[src/rtl/reg_file_sb.sv]
// Register file with per-register pending-write scoreboard for decode hazard detection.
// Reads are combinational (optional write bypass); writes, issues and busy_count update on the rising edge.
module reg_file_sb #(
  parameter int WIDTH    = 32,
  parameter int DEPTH    = 32,
  parameter int NREAD    = 2,
  parameter int ZERO_REG = 1,
  parameter int BYPASS   = 1,
  localparam int AW      = $clog2(DEPTH)
) (
  input  logic                   clk,
  input  logic                   reset_n,
  input  logic [NREAD*AW-1:0]    rd_addr,
  output logic [NREAD*WIDTH-1:0] rd_data,
  output logic [NREAD-1:0]       rd_busy,
  input  logic                   wr_en,
  input  logic [AW-1:0]          wr_addr,
  input  logic [WIDTH-1:0]       wr_data,
  input  logic                   issue_en,
  input  logic [AW-1:0]          issue_addr,
  output logic [AW:0]            busy_count
);

  localparam logic [AW:0] CNT_ONE = 1;

  logic [WIDTH-1:0] regs [DEPTH];
  logic [DEPTH-1:0] busy;
  logic [DEPTH-1:0] busy_nxt;
  logic [AW:0]      cnt_nxt;
  logic             wr_ok;
  logic             iss_ok;
  logic             cnt_set;
  logic             cnt_clr;

  // Register 0 swallows writes and issues entirely when hard-wired to zero.
  assign wr_ok  = wr_en    && !((ZERO_REG != 0) && (wr_addr    == '0));
  assign iss_ok = issue_en && !((ZERO_REG != 0) && (issue_addr == '0));

  // Issue is applied after write so a same-address issue leaves the register pending.
  always_comb begin
    busy_nxt = busy;
    if (wr_ok)  busy_nxt[wr_addr]    = 1'b0;
    if (iss_ok) busy_nxt[issue_addr] = 1'b1;
  end

  assign cnt_set = iss_ok && !busy[issue_addr];
  assign cnt_clr = wr_ok && busy[wr_addr] && !(iss_ok && (issue_addr == wr_addr));

  always_comb begin
    cnt_nxt = busy_count;
    if (cnt_set && !cnt_clr)      cnt_nxt = busy_count + CNT_ONE;
    else if (cnt_clr && !cnt_set) cnt_nxt = busy_count - CNT_ONE;
  end

  always_ff @(posedge clk or negedge reset_n) begin
    if (!reset_n) begin
      for (int j = 0; j < DEPTH; j++) regs[j] <= '0;
      busy       <= '0;
      busy_count <= '0;
    end else begin
      if (wr_ok) regs[wr_addr] <= wr_data;
      busy       <= busy_nxt;
      busy_count <= cnt_nxt;
    end
  end

  for (genvar i = 0; i < NREAD; i++) begin : g_rd
    logic [AW-1:0] addr;
    logic          is_zero;
    logic          hit;

    assign addr    = rd_addr[i*AW +: AW];
    assign is_zero = (ZERO_REG != 0) && (addr == '0);
    assign hit     = (BYPASS != 0) && wr_ok && (wr_addr == addr);

    // Outputs are forced low while reset is held so a live bypass cannot leak through.
    assign rd_data[i*WIDTH +: WIDTH] = (!reset_n || is_zero) ? '0 :
                                       hit ? wr_data : regs[addr];
    assign rd_busy[i] = (!reset_n || is_zero) ? 1'b0 :
                        hit ? (iss_ok && (issue_addr == addr)) : busy[addr];
  end

endmodule

[config.mk]
export PLATFORM = ihp-sg13g2
export DESIGN_NAME = reg_file_sb
export DESIGN_NICKNAME = d
export VERILOG_FILES = /design/src/rtl/reg_file_sb.sv
export SDC_FILE = /design/constraint.sdc
export NUM_CORES = 2
export LEC_CHECK = 0
export BUFFER_PORTS_ARGS = -buffer_cell sg13g2_buf_1
export CAP_MARGIN = 10
export CORE_MARGIN = 24
export CORE_UTILIZATION = 30
export CTS_BUF_LIST = sg13g2_buf_8
export CTS_CLUSTER_DIAMETER = 100
export DETAILED_ROUTE_END_ITERATION = 8
export GPL_TIMING_DRIVEN = 0
export PLACE_DENSITY = 0.42
export SETUP_SLACK_MARGIN = 0.5
export SLEW_MARGIN = 20
export SYNTH_ARGS = -nofsm -noshare
export SYNTH_HDL_FRONTEND = slang
export SYNTH_SLANG_ARGS = --single-unit
[constraint.sdc]
create_clock -name clk -period 3.5 [get_ports clk]
set_input_delay 0.525 -clock clk [delete_from_list [all_inputs] [get_ports clk]]
set_output_delay 0.525 -clock clk [all_outputs]
set_load 0.005 [all_outputs]
# --- Word level (Yosys, flattened, before mapping) ---
# Index checks and enable logic that the tools add are counted.
totals:
  register_bits: 1062
  latch_bits: 0
  mem_bits_rw: 0
  mem_bits_ro: 0
  in_bits: 56
  output_inout_bits: 72
  mem_count: 0
classes:
  addsub: 2
  n_mul: 0
  n_div: 0
  n_lt_le_gt_ge: 10
  eq_ne: 5
  n_shift: 0
  mux: 33
  n_bitwise: 6
  reduce_logical: 29
ops:
  columns: ["operator", "count"]
  rows:
  - ["$bwmux 1024", 1]
  - ["$mux 32", 11]
  - ["$bmux 32 s5", 2]
  - ["$demux 32 s5", 1]
  - ["$and 32x32->32", 1]
  - ["$not 32->32", 1]
  - ["$or 32x32->32", 1]
  - ["$eq 5x5->1", 5]
  - ["$lt 5x6->1 const B", 4]
  - ["$bmux 1 s5", 4]
  - ["$logic_not 5->1", 4]
  - ["$ge 6x6->1 const B", 3]
  - ["$not 5->6", 3]
  - ["$logic_and 1x1->1", 15]
  - ["$mux 6", 2]
  - ["$demux 1 s5", 2]
  - ["$ge 5x1->1 const B", 2]
  - ["$mux 1", 10]
  - ["$logic_not 1->1", 7]
  - ["$add 6x1->6 const B", 1]
  - ["$lt 6x1->1 const B", 1]
  - ["$sub 6x1->6 const B", 1]
  - ["$logic_or 1x1->1", 2]
  - ["$reduce_bool 2->1", 1]

# --- Longest topological paths before layout ---
logic_depth:
  word_depth: 9
  depth_mapped: 13
  mapped_depth_nobuf: 8

# --- Least setup slack after synthesis ---
# OpenSTA, ideal clock, no wires.
synth_timing:
  path_type: "in2out"
  start: "in rd_addr[6]"
  end: "out rd_data[34]"
  arrival_time_ns: 1.652
  required_time_ns: 2.975
  path_slack_ns: 1.323
  stages: 7
  cell_sequence: "buf_4 > buf_1 > mux4_1 > mux2_1 > mux4_1 > nor2_1 > nor3_1"
synth_via:
  elab_chain_cells: 6
  word_cells_on_any_way: 10
  cone_classes: "1 x eq/ne; 5 x mux; 1 x bitwise; 3 x reduce/logical"
synth_lines:
  columns: ["item", "line_no", "rtl"]
  rows:
  - ["start: declaration", "13", "input logic [NREAD*AW-1:0] rd_addr,"]
  - ["$not 5->6 (implied by the code)", "78", "hit ? wr_data : regs[addr];"]
  - ["$bmux 32 s5", "78", null]
  - ["$mux 32 (implied by the code) (2 in a row)", "78", null]
  - ["$mux 32", "78", null]
  - ["$mux 32 (*)", "77", "assign rd_data[i*WIDTH +: WIDTH] = (!reset_n || is_zero) ? '0 :"]
  - ["end: declaration", "14", "output logic [NREAD*WIDTH-1:0] rd_data,"]
# Every way passes the cells marked *; elsewhere a longest branch is shown, timed or not. The select of a mux whose other input is x is not followed.

# --- Worst setup path in the final report ---
layout_timing:
  start: "in rd_addr[2]"
  end: "out rd_data[12]"
# Same word-level chain as after synthesis.

==> impl_summary.md <==
Outcome
The flow ran to the end, but the final reports show violations. The final reports fail on fanout limit.

CTS
In this run the number of H-tree levels came out at 5. The cell at the root of the clock tree is sg13g2_buf_8. The tree built by TritonCTS fans out to between 1,000 and 1,500 sinks. Clock-pin slew was measured on the worst setup and hold paths at approximately 0.030 ns. After clock tree synthesis, the flow added hold-fix buffers numbering 0. Counting along the longest clock path gives a buffer depth of 4. The CTS tree is built.

The CTS buffer count is ~180. At the later pin of the worst-skew pair, clock insertion delay measures about 0.50 ns.

Die
In this run the core area contains approximately 160 standard-cell rows. The region available for standard cell placement spans ~350,000 um2. During I/O placement, the number of pins put on the boundary was 128. The floorplan step defined a die boundary enclosing just over 400,000 um2. The die height is 637.2 um. The horizontal die dimension is between 600 and 700 um. Across the placement rows, the number of tap cells is 0. The initial utilization of the core area, before any placement, comes to between 30% and 40%.

Routing
Dividing the detail-routed wire length by the instance count gives roughly 81 um. The number of vias after detailed routing is 41,480. For this run, design rule violations remaining after detail routing come to 0. Wires add up to between 400 and 500 mm. The first TritonRoute pass finished after 5 iterations. Summed over all nets, wire length on Metal3 after detailed routing comes to between 150 and 200 mm. The detailed router put a total of about 190 mm of wire on Metal2. The routed wire length on Metal4 is about 17 mm. After the first detailed-routing iteration, the DRC count stood at ~3,300.

The detail route stage leaves a number of antenna-violating nets equal to 0. Using the TritonRoute via totals, the vias-per-cell ratio works out to slightly above 8.

Power
The cell area power density is roughly 290 nW/um2. The switching power total is approximately 7.5 mW. Per report_power, the clock group accounts for between 20% and 30% of the total. The share of total power in combinational logic is between 15 and 20%. The worst voltage drop across the vdd grid is between 10 and 15 mV.

The internal power of the cells totals between 20 and 30 mW. Of the total power, the share spent switching nets is 22.33%. Sequential cells account for around 60% of the total power. The reported leakage power is 15,070 nW.

Worst setup path
The endpoint identified for the worst register-to-register timing path is busy_count[5]$_DFFE_PN0P_. The nature of the critical path endpoint is a primary output. Counting cells, the worst reg-to-reg path comes to 10.

The worst flop-to-flop path startpoint is busy[17]$_DFF_PN0_. The critical path launch point type is an input port. In this run the register-to-register setup slack is ~1.8 ns. The critical path is of the input port to primary output type. For the worst setup path, the data arrival time is 2.47 ns.

STA puts the critical path data required time at ~3 ns. Along the worst path, the maximum fanout reaches 8.

STA
Counting I/O delays and the setup requirement, the final critical path takes approximately 3.0 ns. The setup-violating endpoint count in the final report is 0. The max-fanout violation count is 2. The final clock period utilization by the worst path is a little under nine tenths.

The number of failing hold endpoints at the final stage is 0. The measured slew at the worst slew-check pin is around 0.67 ns. Setup repair after global routing could not meet its margin everywhere. Clock skew on the completed layout was measured at 0.008660 ns. Static timing analysis puts the maximum clock frequency at between 300 and 400 MHz. Measured against its own limit, the worst slew margin works out to ~73%. The max-slew violation count is 0.

Yosys
The library cell occupying the most area in the post-synthesis netlist is sg13g2_dfrbpq_1. The number of synthesized register bits is roughly 1,000. By area the synthesized netlist is led by sg13g2_dfrbpq_1 (48%), sg13g2_mux2_1 (23%), sg13g2_mux4_1 (17%). Sequential cells were found to cover ~48% of the synthesized design area.

Synthesis produced a netlist with a net count of between 4,000 and 5,000. The fraction of post-synthesis cell area in the top cell type by area is about 48%. The distinct cell type count of the synthesized netlist is 33. The average size of a mapped cell is around 25 um2. Among all flip-flop cells after synthesis, the most frequent one is sg13g2_dfrbpq_1. The gate count after technology mapping is just over 4,000.

The cell area that synthesis handed to floorplanning was roughly 100,000 um2. The synthesis warning total is 1.

Placement
The count of placed standard cells including taps is between 4,000 and 5,000. The area of placed instances is 108,900 um2. The count of buffers added on input and output ports is 77. The sum of net half-perimeters after detailed placement is ~330 mm. The weighted congestion reported at the end of routability-driven placement is slightly above 0.5.

GRT
The global-route wire length before repair is just over 500 mm. The aggregate global routing overflow is 0. The pin count of the biggest net entering global routing is 17.

The initial antenna violation count is 4. The via count of the first global-routing pass is between 40,000 and 50,000. The global router's overall resource usage is between 10 and 15%.

Layout
The final net count is approximately 5,000. The count of non-filler cells in the finished layout is 4,991. Once layout is complete, the utilization of the core stands at about a third. With fillers left out, the area of the finished cells amounts to 117,300 um2. Summing all flip-flop and latch instances after layout gives approximately 50,000 um2. The area used by multi-input combinational logic is ~49,000 um2. The synthesis-to-layout area growth is 12.64%. Cells with a size suffix above 1 make up about 16% of the layout. Fill cells in the final layout number 21,240.

Worst hold path
Counting instances, the worst hold path has a depth of 1. The endpoint with the worst hold slack is busy_count[5]$_DFFE_PN0P_. In this run the worst hold path is classified as flip-flop to flip-flop. The worst hold path begins at busy_count[5]$_DFFE_PN0P_.

Job
Max-cap violations in this run came to 0.
[through the flow]
step	hold slack, ns	TNS, ns	power [mW]	worst slack, ns
global placement	0.2684	-	27.46	-25.44
finish	0.2793	0	33.53	0.5036
floorplan	0.2682	0	23.46	1.323
CTS	0.1938	0	33.27	0.4666
detailed placement	0.2728	-60.19	25.85	-1.432
global route	0.1534	0	34.39	0.4371
[critical path: stages]
cell and delay (ns):
sg13g2_buf_4 0.13, sg13g2_buf_4 0.15, sg13g2_buf_4 0.13, sg13g2_buf_8 0.14, sg13g2_mux4_1 0.25, sg13g2_mux2_1 0.15, sg13g2_a221oi_1 0.56, sg13g2_nor3_1 0.12
sg13g2_a21oi_1 0.11, sg13g2_nor2_2 0.09, sg13g2_buf_2 0.10
[synthesized netlist by cell type (2+ instances only)]
| master | count |
|---|---|
| sg13g2_dfrbpq_1 | 1029 |
| sg13g2_nand3b_1 | 6 |
| sg13g2_or4_1 | 2 |
| sg13g2_nor4_1 | 8 |
| sg13g2_mux2_1 | 1300 |
| sg13g2_mux4_1 | 469 |
| sg13g2_nor2_1 | 130 |
| sg13g2_nand3_1 | 10 |
| sg13g2_nor2b_1 | 13 |
| sg13g2_a221oi_1 | 111 |
| sg13g2_or2_1 | 5 |
| sg13g2_and2_1 | 4 |
| sg13g2_a21oi_1 | 54 |
| sg13g2_nand4_1 | 5 |
| sg13g2_xor2_1 | 12 |
| sg13g2_o21ai_1 | 88 |
| sg13g2_nor3_2 | 2 |
| sg13g2_xnor2_1 | 19 |
| sg13g2_or3_1 | 2 |
| sg13g2_nand2_1 | 73 |
| sg13g2_nand2b_1 | 12 |
| sg13g2_buf_8 | 18 |
| sg13g2_nor3_1 | 67 |
| sg13g2_and3_1 | 4 |
| sg13g2_buf_1 | 284 |
| sg13g2_inv_1 | 47 |
| sg13g2_buf_4 | 46 |
| sg13g2_and4_1 | 4 |
| sg13g2_a22oi_1 | 60 |
| sg13g2_buf_2 | 211 |
[metal layers]
layer | GRT usage (%) | vias to the layer above | part of all wire [%]
Metal2 | 26.99 | 21380 | 46
Metal3 | 22.17 | 1410 | 49
Metal4 | 0.6693 | 56 | 4.2
Metal5 | 0.1918 | - | 0.46
Metal1 | - | 18640 | -
[cell usage in the layout (no fill, tap or decap), types with 2 or more instances in the layout]
cell             instances
sg13g2_mux2_1         1291
sg13g2_dfrbpq_1       1029
sg13g2_buf_1           745
sg13g2_mux4_1          469
sg13g2_buf_8           303
sg13g2_buf_2           241
sg13g2_buf_4           127
sg13g2_nor2_1          119
sg13g2_a221oi_1        111
sg13g2_o21ai_1          88
sg13g2_nand2_1          68
sg13g2_a22oi_1          60
sg13g2_inv_1            50
sg13g2_nor3_2           45
sg13g2_a21oi_1          44
sg13g2_buf_16           24
sg13g2_nor3_1           24
sg13g2_xnor2_1          19
sg13g2_xor2_1           12
sg13g2_nor2b_1          12
sg13g2_nor2_2           12
sg13g2_nand2b_1         12
sg13g2_nand3_1          10
sg13g2_a21oi_2          10
sg13g2_mux2_2            9
sg13g2_inv_2             6
sg13g2_nand3b_1          6
sg13g2_nor4_1            6
sg13g2_or2_1             5
sg13g2_nand2_2           5
sg13g2_nand4_1           5
sg13g2_and2_1            4
sg13g2_and3_1            4
sg13g2_and4_1            4
sg13g2_nor4_2            3
sg13g2_or3_1             2
sg13g2_or4_1             2
sg13g2_nor2b_2           2
[cells by family (layout without fill, tap and decap cells)]
family                    Yosys count  in the layout  synth area share (%)
buffers and inverters             606           1498                 5.112
DFF                              1029           1029                 48.41
other                               0              1                     0
xor gates and xnor gates           31             31                0.4321
AOI/OAI and AO/OA                 313            313                 3.410
muxes                            1769           1769                 39.81
and+or+nand+nor                   350            350                 2.823
[power by group through the flow]
stage	Sequential, mW	Clock, mW	Combinational, mW
6_report	20.0	7.50	5.98
5_1_grt	20.2	7.87	6.31
4_1_cts	20.0	7.40	5.87
3_5_place_dp	20.2	0	5.70
3_3_place_gp	22.0	0	5.45
2_1_floorplan	19.8	0	3.71
[final cells by class]
type                       count  area share [%]
sequential                  1029           42.98
buffer                       559           5.236
antenna                        1        0.004641
clock inverter                11         0.07425
clock buffer                 186           3.740
timing repair buffer         695           6.090
multi-input combinational   2463           41.66
inverter                      47          0.2197
[registers in the layout (all words and copies together), names as in the netlist]
signal and flops:
busy_count 6, regs 992, busy 31
[timing repair]
item	CTS	global route
resized for setup	538	120
setup endpoints to repair	66	54
setup buffers	14	18
pin swaps	51	60
[how the worst max path moves through the flow]
stage / startpoint / slack, ns / to
2_1_floorplan: rd_addr[6] / 1.32 / rd_data[34]
4_1_cts: rd_addr[0] / 0.47 / rd_data[11]
5_1_grt: rd_addr[1] / 0.44 / rd_data[16]
3_5_place_dp: rd_addr[1] / -1.43 / rd_data[9]
6_report: rd_addr[2] / 0.50 / rd_data[12]
3_3_place_gp: reset_n / -25.44 / regs[452]$_DFFE_PN0P_
No activity file was read; power rests on OpenSTA's default activity.
